Note: the PDK is modified. The flow below ran on ASAP7 with modified .lib files, in which the cells' delays, pin capacitances and power were randomly rescaled. The results are therefore not those of the original ASAP7. The other PDK files (.lef, .gds, wire RC) are unchanged.

--- config.mk ---
export PLATFORM = asap7
export DESIGN_NAME = ir_key_uart_tx_flat
export DESIGN_NICKNAME = d
export VERILOG_FILES = /design/src/rtl/ir_key_uart_tx_pkg.sv /design/src/rtl/ir_key_uart_tx_if.sv /design/src/rtl/ir_key_uart_tx_uart_tx_byte.sv /design/src/rtl/ir_key_uart_tx.sv /design/src/flat_wrapper.sv
export SDC_FILE = /design/constraint.sdc
export NUM_CORES = 1
export LEC_CHECK = 0
export BC_NLDM_LIB_FILES = /design/modified/asap7sc7p5t_AO_RVT_FF_nldm_211120.lib /design/modified/asap7sc7p5t_INVBUF_RVT_FF_nldm_220122.lib /design/modified/asap7sc7p5t_OA_RVT_FF_nldm_211120.lib /design/modified/asap7sc7p5t_SIMPLE_RVT_FF_nldm_211120.lib /design/modified/asap7sc7p5t_SEQ_RVT_FF_nldm_220123.lib
export BUFFER_PORTS_ARGS = -buffer_cell BUFx2_ASAP7_75t_R
export CAP_MARGIN = 20
export CORE_MARGIN = 1
export CORE_UTILIZATION = 40
export CORNER = BC
export DETAILED_ROUTE_END_ITERATION = 8
export PLACE_DENSITY = 0.64
export SETUP_SLACK_MARGIN = 30.0
export SYNTH_ARGS = -nofsm -noshare
export SYNTH_HDL_FRONTEND = slang
export SYNTH_SLANG_ARGS = --single-unit
--- constraint.sdc ---
# times in ps, capacitances in fF
create_clock -name clk -period 190 [get_ports clk]
set_clock_uncertainty 10 [all_clocks]
set_input_delay 28.5 -clock clk [delete_from_list [all_inputs] [get_ports clk]]
set_output_delay 28.5 -clock clk [all_outputs]
set_load 2 [all_outputs]
--- src/rtl/ir_key_uart_tx_pkg.sv ---
// ir_key_uart_tx_pkg: UART line constants, byte-shifter states and ASCII hex framing helpers
package ir_key_uart_tx_pkg;
    localparam logic START_BIT = 1'b0;
    localparam logic STOP_BIT = 1'b1;
    localparam logic [7:0] ASCII_CR = 8'h0D;
    localparam logic [7:0] ASCII_LF = 8'h0A;
    typedef enum logic [1:0] {ST_IDLE, ST_START, ST_DATA, ST_STOP} tx_state_t;
    function automatic logic [7:0] hex_char(input logic [3:0] n);
        return n < 4'd10 ? 8'h30 + {4'h0, n} : 8'h37 + {4'h0, n};
    endfunction
    // Byte idx of a key frame: high nibble, low nibble, CR, LF
    function automatic logic [7:0] frame_byte(input logic [7:0] code, input logic [1:0] idx);
        return idx == 2'd0 ? hex_char(code[7:4]) : idx == 2'd1 ? hex_char(code[3:0]) : idx == 2'd2 ? ASCII_CR : ASCII_LF;
    endfunction
endpackage

--- src/rtl/ir_key_uart_tx_if.sv ---
// ir_key_uart_tx_if: key code input and UART/status outputs of the IR key logger
interface ir_key_uart_tx_if;
    logic [7:0] key_code;
    logic tx;
    logic busy;
    logic key_strobe;
    modport master(output key_code, input tx, busy, key_strobe);
    modport slave(input key_code, output tx, busy, key_strobe);
endinterface

--- src/rtl/ir_key_uart_tx_uart_tx_byte.sv ---
// uart_tx_byte: 8N1 byte shifter; a start asserted with done chains the next byte with no idle gap
module uart_tx_byte
    import ir_key_uart_tx_pkg::*;
#(
    parameter int DIV = 2
) (
    input  logic       clk,
    input  logic       rst,
    input  logic [7:0] data,
    input  logic       start,
    output logic       tx,
    output logic       done
);
    localparam int CW = $clog2(DIV);
    localparam logic [CW-1:0] LAST = CW'(DIV - 1);
    tx_state_t state, nxt;
    logic [CW-1:0] cnt;
    logic [2:0] bit_idx;
    logic [7:0] shreg;
    logic bit_end, load;
    assign bit_end = cnt == LAST;
    assign load = start && (state == ST_IDLE || done);
    always_ff @(posedge clk or negedge rst)
        if (!rst) state <= ST_IDLE;
        else state <= nxt;
    always_comb begin
        nxt = state == ST_IDLE ? (start ? ST_START : ST_IDLE) :
              !bit_end ? state :
              state == ST_START ? ST_DATA :
              state == ST_DATA ? (bit_idx == 3'd7 ? ST_STOP : ST_DATA) :
              (start ? ST_START : ST_IDLE);
    end
    always_comb begin
        tx = state == ST_START ? START_BIT : state == ST_DATA ? shreg[0] : STOP_BIT;
        done = state == ST_STOP && bit_end;
    end
    always_ff @(posedge clk or negedge rst)
        if (!rst) begin
            cnt <= '0;
            bit_idx <= 3'd0;
            shreg <= 8'hFF;
        end else begin
            cnt <= state == ST_IDLE || bit_end ? '0 : cnt + CW'(1);
            bit_idx <= state == ST_DATA ? bit_idx + 3'(bit_end) : 3'd0;
            shreg <= load ? data : state == ST_DATA && bit_end ? {1'b1, shreg[7:1]} : shreg;
        end
endmodule

--- src/rtl/ir_key_uart_tx.sv ---
// ir_key_uart_tx: detects each newly decoded IR key and logs it over UART as two hex chars (+CR/LF)
module ir_key_uart_tx
    import ir_key_uart_tx_pkg::*;
#(
    parameter int         CLK_HZ    = 50_000_000,
    parameter int         BAUD      = 9600,
    parameter bit         SEND_CRLF = 1'b1,
    parameter logic [7:0] IDLE_CODE = 8'hC0
) (
    input logic clk,
    input logic rst,
    ir_key_uart_tx_if.slave bus
);
    localparam int DIV = CLK_HZ / BAUD;
    localparam logic [1:0] LAST_BYTE = SEND_CRLF ? 2'd3 : 2'd1;
    logic [7:0] sync1, sync2, sync_prev, last_sent, pend_code, cur_code, tx_data;
    logic [1:0] byte_idx;
    logic pend_valid, busy, key_strobe, stable, new_key, load_seq, start, done, tx;
    // A value counts only once sync2 has held it for two clocks, which filters multi-bit skew
    assign stable = sync2 == sync_prev;
    assign new_key = stable && sync2 != last_sent && !(pend_valid && sync2 == pend_code);
    assign load_seq = !busy && pend_valid;
    assign start = load_seq || (done && byte_idx != LAST_BYTE);
    assign tx_data = load_seq ? frame_byte(pend_code, 2'd0) : frame_byte(cur_code, byte_idx + 2'd1);
    always_ff @(posedge clk or negedge rst)
        if (!rst) begin
            sync1 <= IDLE_CODE;
            sync2 <= IDLE_CODE;
            sync_prev <= IDLE_CODE;
            last_sent <= IDLE_CODE;
            pend_code <= IDLE_CODE;
            cur_code <= IDLE_CODE;
            pend_valid <= 1'b0;
            key_strobe <= 1'b0;
            busy <= 1'b0;
            byte_idx <= 2'd0;
        end else begin
            sync1 <= bus.key_code;
            sync2 <= sync1;
            sync_prev <= sync2;
            key_strobe <= new_key;
            if (new_key) begin
                pend_code <= sync2;
                pend_valid <= 1'b1;
            end else if (load_seq) pend_valid <= 1'b0;
            if (load_seq) begin
                cur_code <= pend_code;
                last_sent <= pend_code;
                byte_idx <= 2'd0;
                busy <= 1'b1;
            end else if (done) begin
                busy <= byte_idx != LAST_BYTE;
                byte_idx <= byte_idx + 2'd1;
            end
        end
    uart_tx_byte #(.DIV(DIV)) u_tx (
        .clk(clk),
        .rst(rst),
        .data(tx_data),
        .start(start),
        .tx(tx),
        .done(done)
    );
    assign bus.tx = tx;
    assign bus.busy = busy;
    assign bus.key_strobe = key_strobe;
endmodule

--- src/flat_wrapper.sv ---
// flat-port wrapper written by rule: the top's interface ports become plain ports
module ir_key_uart_tx_flat import ir_key_uart_tx_pkg::*;
#(
    parameter int         CLK_HZ    = 50_000_000,
    parameter int         BAUD      = 9600,
    parameter bit         SEND_CRLF = 1'b1,
    parameter logic [7:0] IDLE_CODE = 8'hC0
)
  (clk, rst, bus_key_code, bus_tx, bus_busy, bus_key_strobe);
  ir_key_uart_tx_if bus_i ();
  input logic clk;
  input logic rst;
  input wire logic [$bits(bus_i.key_code)-1:0] bus_key_code;
  output wire logic [$bits(bus_i.tx)-1:0] bus_tx;
  output wire logic [$bits(bus_i.busy)-1:0] bus_busy;
  output wire logic [$bits(bus_i.key_strobe)-1:0] bus_key_strobe;
  assign bus_i.key_code = bus_key_code;
  assign bus_tx = bus_i.tx;
  assign bus_busy = bus_i.busy;
  assign bus_key_strobe = bus_i.key_strobe;
  ir_key_uart_tx #(.CLK_HZ(CLK_HZ), .BAUD(BAUD), .SEND_CRLF(SEND_CRLF), .IDLE_CODE(IDLE_CODE)) u_core (.clk(clk), .rst(rst), .bus(bus_i));
endmodule
--- asap7_excerpts/config.mk ---
# Excerpt of asap7/config.mk
# A value set with ?= is a default, which the design's own settings replace.
export DONT_USE_CELLS          = *x1p*_ASAP7* *xp*_ASAP7*
export DONT_USE_CELLS          += SDF* ICG*
export PLACE_DENSITY ?= 0.60
export MIN_ROUTING_LAYER       ?= M2
export MIN_CLK_ROUTING_LAYER   ?= M4
export MAX_ROUTING_LAYER       ?= M7
--- asap7_excerpts/tech.lef ---
# Excerpt of asap7/lef/asap7_tech_1x_201209.lef
LAYER M2
  TYPE ROUTING ;
  DIRECTION HORIZONTAL ;
  WIDTH 0.018 ;
  PITCH 0.045 0.036 ;
END M2
LAYER M3
  TYPE ROUTING ;
  DIRECTION VERTICAL ;
  PITCH 0.036 ;
  WIDTH 0.018 ;
END M3
LAYER M4
  TYPE ROUTING ;
  DIRECTION HORIZONTAL ;
  PITCH 0.048 ;
  WIDTH 0.024 ;
END M4
LAYER M5
  TYPE ROUTING ;
  DIRECTION VERTICAL ;
  PITCH 0.048 ;
  WIDTH 0.024 ;
END M5
LAYER M6
  TYPE ROUTING ;
  DIRECTION HORIZONTAL ;
  PITCH 0.064 ;
  WIDTH 0.032 ;
END M6
LAYER M7
  TYPE ROUTING ;
  DIRECTION VERTICAL ;
  PITCH 0.064 ;
  WIDTH 0.032 ;
  TYPE ROUTING ;
  DIRECTION VERTICAL ;
END M7
# Excerpt of asap7/lef/asap7sc7p5t_28_R_1x_220121a.lef
SITE asap7sc7p5t
  CLASS CORE ;
  SIZE 0.054 BY 0.270 ;
END asap7sc7p5t
--- asap7_excerpts/setRC.tcl ---
# Excerpt of asap7/setRC.tcl
# Resistance in kohm and capacitance in fF, per um of wire. Final timing uses extracted values instead.
set_layer_rc -layer M2 -resistance 4.62311E-02 -capacitance 1.84542E-01
set_layer_rc -layer M3 -resistance 3.63251E-02 -capacitance 1.53955E-01
set_layer_rc -layer M4 -resistance 2.03083E-02 -capacitance 1.89434E-01
set_layer_rc -layer M5 -resistance 1.93005E-02 -capacitance 1.71593E-01
set_layer_rc -layer M6 -resistance 1.18619E-02 -capacitance 1.76146E-01
set_layer_rc -layer M7 -resistance 1.25311E-02 -capacitance 1.47030E-01
set_wire_rc -signal -resistance 3.23151E-02 -capacitance 1.73323E-01
set_wire_rc -clock -resistance 5.13971E-02 -capacitance 1.44549E-01
--- asap7_excerpts/modified/cells.lib ---
/* Modified .lib (not the original ASAP7 values) */
/* Excerpt of the modified library that the flow read. Cells: for some kinds of gate, the type with
   the most total area after synthesis of the first run. It also covers part of the worst setup path
   after synthesis of the first run. Some of that path's arcs have their delay table, with only the
   index points near the path's slews and loads. The other tables are samples, cut to their first
   index points. All files have the units and conditions of the first. Other cells, attributes and
   tables are omitted. */
/* /design/modified/asap7sc7p5t_AO_RVT_FF_nldm_211120.lib (modified) */
library (asap7sc7p5t_AO_RVT_FF_nldm_211120) {
  delay_model : table_lookup;
  capacitive_load_unit (1,ff);
  leakage_power_unit : "1pW";
  time_unit : "1ps";
  voltage_unit : "1V";
  input_threshold_pct_fall : 50;
  input_threshold_pct_rise : 50;
  nom_voltage : 0.77;
  output_threshold_pct_fall : 50;
  output_threshold_pct_rise : 50;
  slew_lower_threshold_pct_fall : 10;
  slew_lower_threshold_pct_rise : 10;
  slew_upper_threshold_pct_fall : 90;
  slew_upper_threshold_pct_rise : 90;
  lu_table_template (delay_template_7x7_x1) {
    variable_1 : input_net_transition;
    variable_2 : total_output_net_capacitance;
  }
  cell (AO211x2_ASAP7_75t_R) {
    area : 0.23328;
    leakage_power () {
      value : 149.683;
    }
    pin (Y) {
      direction : output;
      function : "(A1 * A2) + (B) + (C)";
      max_capacitance : 92.16;
      timing () {
        related_pin : "A1";
        timing_sense : positive_unate;
        timing_type : combinational;
        cell_rise (delay_template_7x7_x1) {
          index_1 ("5, 10, 20");
          index_2 ("1.44, 2.88, 5.76");
          values ( \
            "15.4982, 17.5317, 20.9633", \
            "16.4657, 18.5092, 21.9379", \
            "18.6994, 20.7203, 24.1484" \
          );
        }
      }
    }
    pin (A1) {
      direction : input;
      capacitance : 1.16888;
    }
    pin (A2) {
      direction : input;
      capacitance : 1.10762;
    }
    pin (B) {
      direction : input;
      capacitance : 1.05743;
    }
    pin (C) {
      direction : input;
      capacitance : 1.10456;
    }
  }
}
/* /design/modified/asap7sc7p5t_INVBUF_RVT_FF_nldm_220122.lib (modified) */
library (asap7sc7p5t_INVBUF_RVT_FF_nldm_211120) {
  lu_table_template (delay_template_7x7_x1) {
    variable_1 : input_net_transition;
    variable_2 : total_output_net_capacitance;
  }
  cell (BUFx2_ASAP7_75t_R) {
    area : 0.0729;
    leakage_power () {
      value : 98.2858;
    }
    pin (Y) {
      direction : output;
      function : "A";
      max_capacitance : 92.16;
      timing () {
        related_pin : "A";
        timing_sense : positive_unate;
        timing_type : combinational;
        cell_rise (delay_template_7x7_x1) {
          index_1 ("5, 10");
          index_2 ("1.44, 2.88, 5.76");
          values ( \
            "7.82813, 9.23894, 11.7406", \
            "8.76875, 10.176, 12.6792" \
          );
        }
      }
    }
    pin (A) {
      direction : input;
      capacitance : 0.859793;
    }
  }
  cell (INVx1_ASAP7_75t_R) {
    area : 0.04374;
    leakage_power () {
      value : 33.9208;
    }
    pin (Y) {
      direction : output;
      function : "!A";
      max_capacitance : 46.08;
      timing () {
        related_pin : "A";
        timing_sense : negative_unate;
        timing_type : combinational;
        cell_rise (delay_template_7x7_x1) {
          index_1 ("5, 10, 20");
          index_2 ("0.72, 1.44");
          values ( \
            "4.42733, 6.11076", \
            "5.68724, 7.54427", \
            "7.47025, 9.93696" \
          );
        }
      }
    }
    pin (A) {
      direction : input;
      capacitance : 0.799948;
    }
  }
}
/* /design/modified/asap7sc7p5t_OA_RVT_FF_nldm_211120.lib (modified) */
library (asap7sc7p5t_OA_RVT_FF_nldm_211120) {
  lu_table_template (delay_template_7x7_x1) {
    variable_1 : input_net_transition;
    variable_2 : total_output_net_capacitance;
  }
  cell (OA21x2_ASAP7_75t_R) {
    area : 0.10206;
    leakage_power () {
      value : 100.634;
    }
    pin (Y) {
      direction : output;
      function : "(A1 * B) + (A2 * B)";
      max_capacitance : 92.16;
    }
    pin (A1) {
      direction : input;
      capacitance : 0.890434;
    }
    pin (A2) {
      direction : input;
      capacitance : 0.933826;
    }
    pin (B) {
      direction : input;
      capacitance : 0.916302;
    }
  }
  cell (OAI21x1_ASAP7_75t_R) {
    area : 0.11664;
    pin (Y) {
      direction : output;
      function : "(!A1 * !A2) + (!B)";
      max_capacitance : 46.08;
      timing () {
        related_pin : "A2";
        timing_sense : negative_unate;
        timing_type : combinational;
        cell_rise (delay_template_7x7_x1) {
          index_1 ("10, 20, 40");
          index_2 ("0.72, 1.44");
          values ( \
            "6.5977, 8.02613", \
            "7.96672, 9.59835", \
            "9.9522, 11.9446" \
          );
        }
      }
    }
    pin (A1) {
      direction : input;
      capacitance : 1.78446;
    }
    pin (A2) {
      direction : input;
      capacitance : 1.55364;
    }
    pin (B) {
      direction : input;
      capacitance : 1.9856;
    }
  }
}
/* /design/modified/asap7sc7p5t_SIMPLE_RVT_FF_nldm_211120.lib (modified) */
library (asap7sc7p5t_SIMPLE_RVT_FF_nldm_250407) {
  lu_table_template (delay_template_7x7) {
    variable_1 : input_net_transition;
    variable_2 : total_output_net_capacitance;
  }
  power_lut_template (power_template_7x7) {
    variable_1 : input_transition_time;
    variable_2 : total_output_net_capacitance;
  }
  cell (AND3x1_ASAP7_75t_R) {
    area : 0.08748;
    cell_leakage_power : 45.7824;
    leakage_power () {
      value : 45.7824;
    }
    pin (Y) {
      direction : output;
      function : "(A * B * C)";
      max_capacitance : 46.08;
      internal_power () {
        related_pin : "C";
        rise_power (power_template_7x7) {
          index_1 ("5, 10");
          index_2 ("0.72, 1.44");
          values ( \
            "0.52146, 0.535621", \
            "0.506084, 0.520092" \
          );
        }
      }
    }
    pin (A) {
      direction : input;
      capacitance : 0.783986;
    }
    pin (B) {
      direction : input;
      capacitance : 0.734936;
    }
    pin (C) {
      direction : input;
      capacitance : 0.7745;
    }
  }
  cell (AND3x2_ASAP7_75t_R) {
    area : 0.10206;
    pin (Y) {
      direction : output;
      function : "(A * B * C)";
      max_capacitance : 92.16;
      timing () {
        related_pin : "C";
        timing_sense : positive_unate;
        timing_type : combinational;
        cell_rise (delay_template_7x7) {
          index_1 ("10, 20, 40");
          index_2 ("1.44, 2.88");
          values ( \
            "18.7542, 21.301", \
            "19.8657, 22.4138", \
            "21.6164, 24.2138" \
          );
        }
      }
    }
    pin (A) {
      direction : input;
      capacitance : 0.784951;
    }
    pin (B) {
      direction : input;
      capacitance : 0.734802;
    }
    pin (C) {
      direction : input;
      capacitance : 0.774622;
    }
  }
  cell (NAND2x1_ASAP7_75t_R) {
    area : 0.08748;
    cell_leakage_power : 108.074;
    leakage_power () {
      value : 108.074;
    }
    pin (Y) {
      direction : output;
      function : "(!A) + (!B)";
      max_capacitance : 46.08;
      timing () {
        related_pin : "A";
        timing_sense : negative_unate;
        timing_type : combinational;
        cell_rise (delay_template_7x7) {
          index_1 ("5, 10");
          index_2 ("0.72, 1.44, 2.88");
          values ( \
            "6.4366, 8.09848, 11.3289", \
            "7.797, 9.46881, 12.7212" \
          );
        }
      }
    }
    pin (A) {
      direction : input;
      capacitance : 1.39188;
    }
    pin (B) {
      direction : input;
      capacitance : 1.39391;
    }
  }
  cell (NOR2x1_ASAP7_75t_R) {
    area : 0.08748;
    cell_leakage_power : 68.8093;
    leakage_power () {
      value : 68.8093;
    }
    pin (Y) {
      direction : output;
      function : "(!A * !B)";
      max_capacitance : 46.08;
      timing () {
        related_pin : "A";
        timing_sense : negative_unate;
        timing_type : combinational;
        cell_rise (delay_template_7x7) {
          index_1 ("5, 10");
          index_2 ("0.72, 1.44");
          values ( \
            "4.05001, 5.1776", \
            "4.77748, 5.94106" \
          );
        }
      }
    }
    pin (A) {
      direction : input;
      capacitance : 1.3618;
    }
    pin (B) {
      direction : input;
      capacitance : 1.38024;
    }
  }
  cell (OR4x1_ASAP7_75t_R) {
    area : 0.10206;
    cell_leakage_power : 62.8269;
    leakage_power () {
      value : 62.8269;
    }
    pin (Y) {
      direction : output;
      function : "(A) + (B) + (C) + (D)";
      max_capacitance : 46.08;
    }
    pin (A) {
      direction : input;
      capacitance : 0.991964;
    }
    pin (B) {
      direction : input;
      capacitance : 0.926604;
    }
    pin (C) {
      direction : input;
      capacitance : 0.924624;
    }
    pin (D) {
      direction : input;
      capacitance : 0.951969;
    }
  }
  cell (OR5x2_ASAP7_75t_R) {
    area : 0.13122;
    pin (Y) {
      direction : output;
      function : "(A) + (B) + (C) + (D) + (E)";
      max_capacitance : 92.16;
      timing () {
        related_pin : "D";
        timing_sense : positive_unate;
        timing_type : combinational;
        cell_fall (delay_template_7x7) {
          index_1 ("20, 40, 80, 160");
          index_2 ("1.44, 2.88, 5.76, 11.52");
          values ( \
            "30.6493, 33.3342, 37.6283, 44.5599", \
            "32.8495, 35.5255, 39.8184, 46.7534", \
            "36.1585, 38.8918, 43.2854, 50.3023", \
            "41.4865, 44.3446, 48.8488, 56.0432" \
          );
        }
      }
    }
    pin (A) {
      direction : input;
      capacitance : 0.856567;
    }
    pin (B) {
      direction : input;
      capacitance : 0.78904;
    }
    pin (C) {
      direction : input;
      capacitance : 0.786037;
    }
    pin (D) {
      direction : input;
      capacitance : 0.785849;
    }
    pin (E) {
      direction : input;
      capacitance : 0.849229;
    }
  }
  cell (TIEHIx1_ASAP7_75t_R) {
    area : 0.04374;
    cell_leakage_power : 0.951331;
    leakage_power () {
      value : 0.951331;
    }
    pin (H) {
      direction : output;
      function : "1";
    }
  }
  cell (XNOR2x2_ASAP7_75t_R) {
    area : 0.16038;
    cell_leakage_power : 154.365;
    leakage_power () {
      value : 154.365;
    }
    pin (Y) {
      direction : output;
      function : "(A * B) + (!A * !B)";
      max_capacitance : 92.16;
      timing () {
        related_pin : "A";
        timing_sense : non_unate;
        timing_type : combinational;
        cell_rise (delay_template_7x7) {
          index_1 ("5, 10");
          index_2 ("1.44, 2.88, 5.76");
          values ( \
            "17.8324, 19.7823, 23.2832", \
            "18.826, 20.7806, 24.278" \
          );
        }
      }
      internal_power () {
        related_pin : "B";
        rise_power (power_template_7x7) {
          index_1 ("5, 10, 20");
          index_2 ("1.44, 2.88, 5.76");
          values ( \
            "1.40939, 1.43163, 1.4505", \
            "1.39592, 1.41683, 1.43686", \
            "1.38776, 1.40909, 1.42931" \
          );
        }
      }
    }
    pin (A) {
      direction : input;
      capacitance : 1.50431;
    }
    pin (B) {
      direction : input;
      capacitance : 1.40993;
    }
  }
}
/* /design/modified/asap7sc7p5t_SEQ_RVT_FF_nldm_220123.lib (modified) */
library (asap7sc7p5t_SEQ_RVT_FF_nldm_220123) {
  lu_table_template (delay_template_7x7) {
    variable_1 : input_net_transition;
    variable_2 : total_output_net_capacitance;
  }
  power_lut_template (passive_power_template_7x1) {
    variable_1 : input_transition_time;
  }
  cell (DFFASRHQNx1_ASAP7_75t_R) {
    area : 0.37908;
    leakage_power () {
      value : 148.723;
    }
    pin (QN) {
      direction : output;
      function : "IQN";
      max_capacitance : 46.08;
      timing () {
        related_pin : "CLK";
        timing_sense : non_unate;
        timing_type : rising_edge;
        cell_fall (delay_template_7x7) {
          index_1 ("5, 10, 20");
          index_2 ("5.76, 11.52");
          values ( \
            "48.4953, 61.8561", \
            "49.8154, 63.1757", \
            "52.2278, 65.5858" \
          );
        }
      }
    }
    pin (CLK) {
      direction : input;
      capacitance : 0.568562;
      internal_power () {
        when : "(!D * !RESETN * !SETN * !QN)";
        rise_power (passive_power_template_7x1) {
          index_1 ("5, 10, 20");
          values ( \
            "0.3345, 0.32966, 0.324972" \
          );
        }
      }
    }
    pin (D) {
      direction : input;
      capacitance : 0.704475;
    }
    pin (RESETN) {
      direction : input;
      capacitance : 0.907287;
    }
    pin (SETN) {
      direction : input;
      capacitance : 1.31584;
    }
    ff (IQN,IQNN) {
      clear : "!SETN";
      clocked_on : "CLK";
      next_state : "!D";
      preset : "!RESETN";
    }
  }
}
(results with the modified .lib)
==> The excerpt's cells in the synthesized netlist of the first run <==
{ "synth_cell_usage": {"columns": ["lib_cell", "n", "total_area_um2"], "rows": [
  ["DFFASRHQNx1", 71, 26.915],
  ["XNOR2x2", 19, 3.047],
  ["AND3x1", 23, 2.012],
  ["INVx1", 44, 1.925],
  ["AO211x2", 8, 1.866],
  ["OA21x2", 18, 1.837],
  ["NAND2x1", 19, 1.662],
  ["OAI21x1", 9, 1.050],
  ["OR4x1", 8, 0.816],
  ["BUFx2", 10, 0.729],
  ["NOR2x1", 6, 0.525],
  ["OR5x2", 2, 0.262],
  ["AND3x2", 1, 0.102],
  ["TIEHIx1", 1, 0.044],
  ["other types (23)", 95, 11.095],
  ["total", 334, 53.888]
]} }

==> Worst setup path after synthesis of the first run, arc by arc <==
No wires, ideal clock.
{ "synth_path_start": {"path_kind": "reg-to-reg", "launch_clock_arrival_ps": 0.0} }
{ "synth_arcs": {"columns": ["lib_cell", "arc", "edges", "input_slew_ps", "load_fF", "cell_delay_ps", "t_out_ps"], "rows": [
  ["DFFASRHQNx1", "CLK -> QN", "rise -> fall", 0.0, 7.15, 50.4, 50.4],
  ["OR5x2", "D -> Y", "fall -> fall", 40.2, 5.69, 39.7, 90.1],
  ["OR4x2", "D -> Y", "fall -> fall", 19.1, 4.90, 30.5, 120.7],
  ["OR4x2", "D -> Y", "fall -> fall", 16.0, 5.61, 31.2, 151.8],
  ["OAI21x1", "A2 -> Y", "fall -> rise", 17.3, 0.77, 7.7, 159.5],
  ["AND3x2", "C -> Y", "rise -> rise", 11.7, 0.70, 17.6, 177.2]
]} }
{ "synth_path_end": {"arrival_ps": 177.2, "required_ps": 167.3, "slack_ps": -9.8} }

(results with the modified .lib)
==> Flow_metrics.wiki, run 1 <==
{| class="wikitable"
! Metric !! Value
|-
| Number of nets in the finished design || 535
|-
| Reg2reg end || u_core.byte_idx[0]
|-
| Drt via density || 6.15
|-
| Library cell used as clock root buffer || BUFx4_ASAP7_75t_R
|-
| Final period demand of the worst path || 184 ps
|-
| Headroom to the max-slew limit || 76.5%
|-
| Portion of the post-synthesis area used by sequential elements || 49.9%
|-
| Launch instance of the worst register-to-register path || u_core.u_tx.cnt[1]
|-
| Placed Cells incl. Taps || 521
|-
| Result of the run || completed
|-
| Synthesized cell area || 53.9 sq um
|-
| Pleak || 41.2 nW
|-
| Most frequent cells in the layout || BUFx3_ASAP7_75t_R (79), DFFASRHQNx1_ASAP7_75t_R (71), TIEHIx1_ASAP7_75t_R (71)
|-
| Reg2Reg Setup Slack || 6 ps
|-
| CTS H-tree depth || 3
|-
| Minimum setup slack in the final design || 5.73 ps
|-
| Gate count after technology mapping || 334
|-
| Maximum root-to-sink buffer count || 2
|-
| Number of buffers created by CTS || 9
|-
| Routed length on M4 || 78 microns
|-
| Final GP Congestion || 0.530
|-
| Routed Antenna Nets || 0
|-
| Logic depth of the worst register-to-register path || 6
|-
| Crit Path Class || flip-flop to flip-flop
|-
| Post-synth cell types || 37
|-
| Most frequent standard cell in the layout excluding fill and tap cells || BUFx3_ASAP7_75t_R
|-
| Overall track demand over capacity in global routing || 6.94%
|-
| Core ar. || 131 sq um
|-
| Kind of start point of the critical path || flip-flop
|-
| Required arrival time at the worst endpoint || 198 ps
|-
| Number of inserted filler cells in the final layout || 649
|-
| Total count of hold-check failures in the final report || 0
|-
| Setup repair after global routing missed its margin || yes
|-
| DIE AREA || 185 sq um
|-
| TritonCTS clock tree || built
|-
| Share of post-route cells with drive strength above 1 || 44.7%
|-
| Width of the die || 13.6 microns
|-
| Post-route fraction of the period consumed by the critical path || 97.0%
|-
| Largest fanout of any net on the critical path || 3
|-
| Clock transition at the registers of the reported paths || 13 ps
|-
| Synthesis Warnings || 1
|-
| Final Core Density || 54.6%
|-
| Site row count || 42
|-
| Arithmetic-cell share of the synthesized area counting full adders, half adders and majority gates || 0%
|-
| Count of maximum capacitance violations || 0
|-
| Top-level port count || 13
|-
| Hold Path Class || input port to asynchronous set/reset pin
|-
| Proportion of power drawn by flip-flops and latches || 35.3%
|-
| Register bit count reported by yosys || 71
|-
| Total routed wirelength || 964 microns
|-
| Endpoint class of the critical path || flip-flop
|-
| Post-Layout Cell Count || 614
|-
| First-pass GRT wire length || 1640 microns
|-
| M3 wire len || 496 microns
|-
| Worst slew pin tran || 75.2 ps
|-
| Switching part of the total || 35.0%
|-
| Total negative slack for setup checks || 0 ps
|-
| Starting density of the core || 41.1%
|-
| Power share of the clock group || 28.6%
|-
| Slew Limit Fails || 0
|-
| Int Power || 0.958 mW
|-
| Average detailed-routed wire length per instance || 1.57 microns
|-
| Setup Viol. Count Final || 0
|-
| Max rail drop VDD || 5.32 mV
|-
| Part of the power in combinational logic || 36.0%
|-
| Maximum number of pins on one net before global-route repair || 29
|-
| Worst-Skew Late Latency || 31 ps
|-
| Worst EP arrival || 192 ps
|-
| Synthesized-area fraction occupied by xor and xnor cells || 9.55%
|-
| Total power divided by cell area || 20600 mW/mm^2
|-
| Die H || 13.6 microns
|-
| DP Worst Slack || 4.95 ps
|-
| Grt total ovfl || 0
|-
| Vias in the first global route || 3541
|-
| Antenna Cells || 0
|-
| Post-synthesis compound-gate area fraction || 17.6%
|-
| DRT iter0 DRCs || 90
|-
| Area added between synthesis and finish || 32.7%
|-
| Routed length on M2 || 370 microns
|-
| Share of synthesized cell area in and, or, nand and nor gates || 17.7%
|-
| NetSw || 0.515 mW
|-
| Largest family of logic cells by synthesized area || simple AND/OR/NAND/NOR gates
|-
| Half-perimeter wire length after placement || 675 microns
|-
| Remaining design rule violation count || 0
|-
| Clock sinks || 71
|-
| Number of search-and-repair iterations in the first detailed-routing pass || 4
|-
| Peak Freq || 5430 MHz
|-
| Count of buffers inserted at the top-level ports || 12
|-
| Overall power of the completed layout || 1.47 mW
|-
| Via count || 3775
|-
| Mean instance size in the synthesized netlist || 0.161 sq um
|}
[per-stage QoR]
step	cell area [sq um]	hold slack, ps
4_1_cts	70.1	3.31
6_report	71.5	1.84
5_1_grt	71.5	2.95
3_3_place_gp	63.1	16.7
3_5_place_dp	63.1	16.8
2_1_floorplan	57.8	-3.68
[Yosys cell counts (all sizes together)]
master,count,area share (%)
NAND2,19,3.1
AO211,8,3.5
OR5,3,0.70
DFFASRHQN,71,50
INV,44,3.6
OA31,1,0.41
AND3,24,3.9
OR2,3,0.54
OR4,12,2.4
AOI221,1,0.38
AND4,7,1.3
AO221,4,1.1
AND5,2,0.43
XNOR2,20,6.0
OA211,1,0.22
AO31,2,0.87
AO21,19,3.1
OA222,1,0.32
TIEHI,1,0.081
OAI21,9,1.9
XOR2,12,3.6
AO222,1,0.32
BUF,11,1.6
AOI21,6,1.3
NOR2,6,0.97
AOI211,1,0.32
OR3,11,2.0
AO32,2,0.43
AND2,14,2.3
OA21,18,3.4
[kinds of logic after synthesis]
family	count (synthesis)
simple gates	101
buf+inv	55
other cells	1
flops	71
compound gates	74
xor+xnor	32
[routing by layer]
| layer | GRT usage (%) | share of wire, % | vias to the layer above |
|---|---|---|---|
| M1 | - | - | 1458 |
| M2 | 16.1 | 38 | 2126 |
| M3 | 13.9 | 51 | 173 |
| M4 | 1.87 | 8.1 | 18 |
| M5 | 2.07 | 1.9 | 0 |
| M6 | 0 | 0 | 0 |
| M7 | 0 | 0 | - |
[worst max-delay path, stage by stage, from the launching register on]
cell and delay, ps:
DFFASRHQNx1_ASAP7_75t_R 37, BUFx8_ASAP7_75t_R 13, OR4x2_ASAP7_75t_R 23, OR4x2_ASAP7_75t_R 27
OR5x2_ASAP7_75t_R 30, XNOR2x2_ASAP7_75t_R 19, AND2x2_ASAP7_75t_R 12
[flip-flops by register name, summed over array words and instances, names as in the netlist]
register and count:
u_core.bus.busy 1, u_core.bus.key_strobe 1, u_core.byte_idx 2, u_core.last_sent 8, u_core.pend_code 8, u_core.pend_valid 1, u_core.sync1 8, u_core.sync2 8
u_core.sync_prev 8, u_core.u_tx.bit_idx 3, u_core.u_tx.cnt 13, u_core.u_tx.shreg 8, u_core.u_tx.state 2
[layout make-up]
type                    count  area [sq um]  share of cell area [%]
clock buffers              11          1.15                    1.61
inverters                  44          1.97                    2.75
repair buffers            119          10.1                    14.2
tie cells                  71          3.11                    4.34
well taps                  84          2.45                    3.43
clock inverters             5         0.365                   0.510
multi-input cells         209          25.4                    35.5
flip-flops and latches     71          26.9                    37.6
[timing repair]
action | CTS | global route
gates resized for setup | 6 | 6
hold endpoints to repair | 28 | 0
gates cloned | 1 | 1
setup endpoints to repair | 38 | 34
hold buffers | 25 | 0
setup buffers | 38 | 12
pin swaps | 15 | 17
[worst max path at each step]
stage | slack (ps) | depth (start not counted) | startpoint | endpoint
floorplan | -9 | 5 | u_core.u_tx.cnt[1] | u_core.byte_idx[0]
global placement | 6 | 6 | u_core.u_tx.cnt[1] | u_core.byte_idx[0]
detailed placement | 5 | 5 | u_core.u_tx.cnt[4] | u_core.byte_idx[0]
CTS | 7 | 6 | u_core.u_tx.cnt[1] | u_core.u_tx.cnt[12]
global route | 5 | 6 | u_core.u_tx.cnt[0] | u_core.u_tx.cnt[12]
finish | 6 | 6 | u_core.u_tx.cnt[1] | u_core.byte_idx[0]
[power groups by stage]
stage / Combinational, mW / Sequential, mW / Clock [mW]
floorplan: 0.367 / 0.547 / 0
global placement: 0.450 / 0.543 / 0
detailed placement: 0.452 / 0.544 / 0
CTS: 0.511 / 0.521 / 0.429
global route: 0.550 / 0.524 / 0.449
finish: 0.531 / 0.520 / 0.421
Note: power is estimated with default switching activity, not from simulation.
==> run 2, diff against run 1 <==
--- a/config.mk
+++ b/config.mk
@@ -12,7 +12,8 @@
 export CORE_UTILIZATION = 40
 export CORNER = BC
 export DETAILED_ROUTE_END_ITERATION = 8
-export PLACE_DENSITY = 0.64
+export MAX_ROUTING_LAYER = M5
+export PLACE_DENSITY = 0.62
 export SETUP_SLACK_MARGIN = 30.0
 export SYNTH_ARGS = -nofsm -noshare
 export SYNTH_HDL_FRONTEND = slang
==> constraint.sdc (replaced) <==
# times in ps, capacitances in fF
create_clock -name clk -period 240 [get_ports clk]
set_clock_uncertainty 10 [all_clocks]
set_input_delay 36 -clock clk [delete_from_list [all_inputs] [get_ports clk]]
set_output_delay 36 -clock clk [all_outputs]
set_load 2 [all_outputs]
(results with the modified .lib)
==> Flow_metrics.wiki, run 2 (synthesis gave the netlist of run 1 again) <==
{| class="wikitable"
! Metric !! Value
|-
| Result of the run || completed
|-
| Top-level port count || 13
|-
| Remaining design rule violation count || 0
|-
| Logic depth of the worst register-to-register path || 5
|-
| Total routed wirelength || 924 microns
|-
| Endpoint class of the critical path || flip-flop
|-
| Setup repair after global routing missed its margin || no
|-
| Largest fanout of any net on the critical path || 5
|-
| Worst-Skew Late Latency || 30 ps
|-
| Flip-flop count of the largest register, all copies and words added || 13
|-
| Most frequent cells in the layout || DFFASRHQNx1_ASAP7_75t_R (71), TIEHIx1_ASAP7_75t_R (71), INVx1_ASAP7_75t_R (45)
|-
| Hold Path Class || input port to flip-flop
|-
| Headroom to the max-slew limit || 74.8%
|-
| Core ar. || 131 sq um
|-
| TritonCTS clock tree || built
|-
| Launch instance of the worst register-to-register path || u_core.u_tx.cnt[2]
|-
| Final Core Density || 48.0%
|-
| Maximum root-to-sink buffer count || 2
|-
| Number of search-and-repair iterations in the first detailed-routing pass || 4
|-
| Max rail drop VDD || 4.37 mV
|-
| Worst Hold Endpoint || u_core.sync1[5]
|-
| Half-perimeter wire length after placement || 671 microns
|-
| Area added between synthesis and finish || 16.6%
|-
| Drt via density || 6.43
|-
| Minimum setup slack in the final design || 35.3 ps
|-
| Die H || 13.6 microns
|-
| Crit Path Class || flip-flop to flip-flop
|-
| Width of the die || 13.6 microns
|-
| Library cell used as clock root buffer || BUFx4_ASAP7_75t_R
|-
| Final GP Congestion || 0.612
|-
| Antenna Cells || 0
|-
| Starting density of the core || 41.1%
|-
| Number of inserted filler cells in the final layout || 634
|-
| Hold Path Origin || bus_key_code[5]
|-
| Share of post-route cells with drive strength above 1 || 31.7%
|-
| Number of buffers created by CTS || 9
|-
| Clock sinks || 71
|-
| Min-Delay Path Depth || 3
|-
| Pleak || 28.5 nW
|-
| Via count || 3401
|-
| Total negative slack for setup checks || 0 ps
|-
| Site row count || 42
|-
| Post-route fraction of the period consumed by the critical path || 85.3%
|-
| DP Worst Slack || 33.3 ps
|-
| Total count of hold-check failures in the final report || 0
|-
| Vias in the first global route || 3157
|-
| Maximum number of pins on one net before global-route repair || 50
|-
| Overall track demand over capacity in global routing || 8.58%
|-
| Count of buffers inserted at the top-level ports || 12
|-
| Overall power of the completed layout || 1.10 mW
|-
| Register bank with the most flops || u_core.u_tx.cnt
|-
| DRT iter0 DRCs || 90
|-
| Count of maximum capacitance violations || 0
|-
| Worst slew pin tran || 80.7 ps
|-
| Number of nets in the finished design || 451
|-
| Average detailed-routed wire length per instance || 1.75 microns
|-
| Clock transition at the registers of the reported paths || 11 ps
|-
| Required arrival time at the worst endpoint || 248 ps
|-
| Reg2Reg Setup Slack || 35 ps
|-
| Peak Freq || 4880 MHz
|-
| First-pass GRT wire length || 1520 microns
|-
| DIE AREA || 185 sq um
|-
| Total power divided by cell area || 17400 mW/mm^2
|-
| Slew Limit Fails || 0
|-
| Routed Antenna Nets || 0
|-
| Final period demand of the worst path || 205 ps
|-
| Kind of start point of the critical path || flip-flop
|-
| Worst hold-check slack || 6.63 ps
|-
| Reg2reg end || u_core.u_tx.cnt[12]
|-
| Grt total ovfl || 0
|-
| Worst EP arrival || 212 ps
|-
| Setup Viol. Count Final || 0
|-
| CTS H-tree depth || 3
|}
[run 2: changes by cell type in the layout (fill, tap and decap cells not counted), sizes merged]
cell,delta
INV,-2
AO211,-1
AND2,-1
BUF,-81
[run 2: where the power goes]
group	switching (mW)	total, mW	leakage, nW	internal [mW]
Clock	0.175	0.329	1.20	0.154
Sequential	0.0722	0.442	5.99	0.369
Combinational	0.133	0.325	21.3	0.192
Total	0.381	1.10	28.5	0.715
[run 2: worst max-delay path by stage]
| stage | start | end |
|---|---|---|
| 2_1_floorplan | u_core.u_tx.cnt[1] | u_core.u_tx.cnt[12] |
| 6_report | u_core.u_tx.cnt[2] | u_core.u_tx.cnt[12] |
| 3_5_place_dp | u_core.u_tx.cnt[0] | u_core.u_tx.cnt[12] |
| 4_1_cts | u_core.u_tx.cnt[0] | u_core.u_tx.cnt[12] |
| 3_3_place_gp | u_core.u_tx.cnt[0] | u_core.u_tx.cnt[12] |
| 5_1_grt | u_core.u_tx.state[1] | bus_tx |
[run 2: metal layers]
metal,up-vias,routed length (microns),GRT usage (%),share of wire (%)
M1,1285,-,-,-
M2,1949,378,15.2,41
M3,150,459,12.8,50
M4,17,67,2.11,7.3
M5,0,18,2.16,1.9
M6,0,0,-,0
M7,-,0,-,0
[run 2: layout make-up]
cell class              count  area [sq um]  area share, %
flip-flops and latches     71          26.9           42.8
multi-input cells         207          24.1           38.4
tie cells                  71          3.11           4.94
repair buffers             37          2.87           4.57
well taps                  84          2.45           3.90
inverters                  44          1.92           3.06
clock buffers              12          1.27           2.02
clock inverters             3         0.190          0.302
[run 2: timing repair]
action	4_1_cts	5_1_grt
hold buffers	16	1
setup buffers	0	3
endpoints found under the setup margin	0	2
resized for setup	0	0
hold endpoints to repair	8	2
[run 2: per-stage QoR]
stage | instance area (sq um) | cells
floorplan | 56.9 | 404
global placement | 59.9 | 494
detailed placement | 59.9 | 494
CTS | 62.5 | 525
global route | 62.9 | 529
finish | 62.9 | 529
[run 2: worst max-delay path, stage by stage, from the launching register on]
cell and delay [ps]:
DFFASRHQNx1_ASAP7_75t_R 52, OR5x2_ASAP7_75t_R 40, OR4x2_ASAP7_75t_R 31, OR4x2_ASAP7_75t_R 32, OAI21x1_ASAP7_75t_R 8, AND3x2_ASAP7_75t_R 18
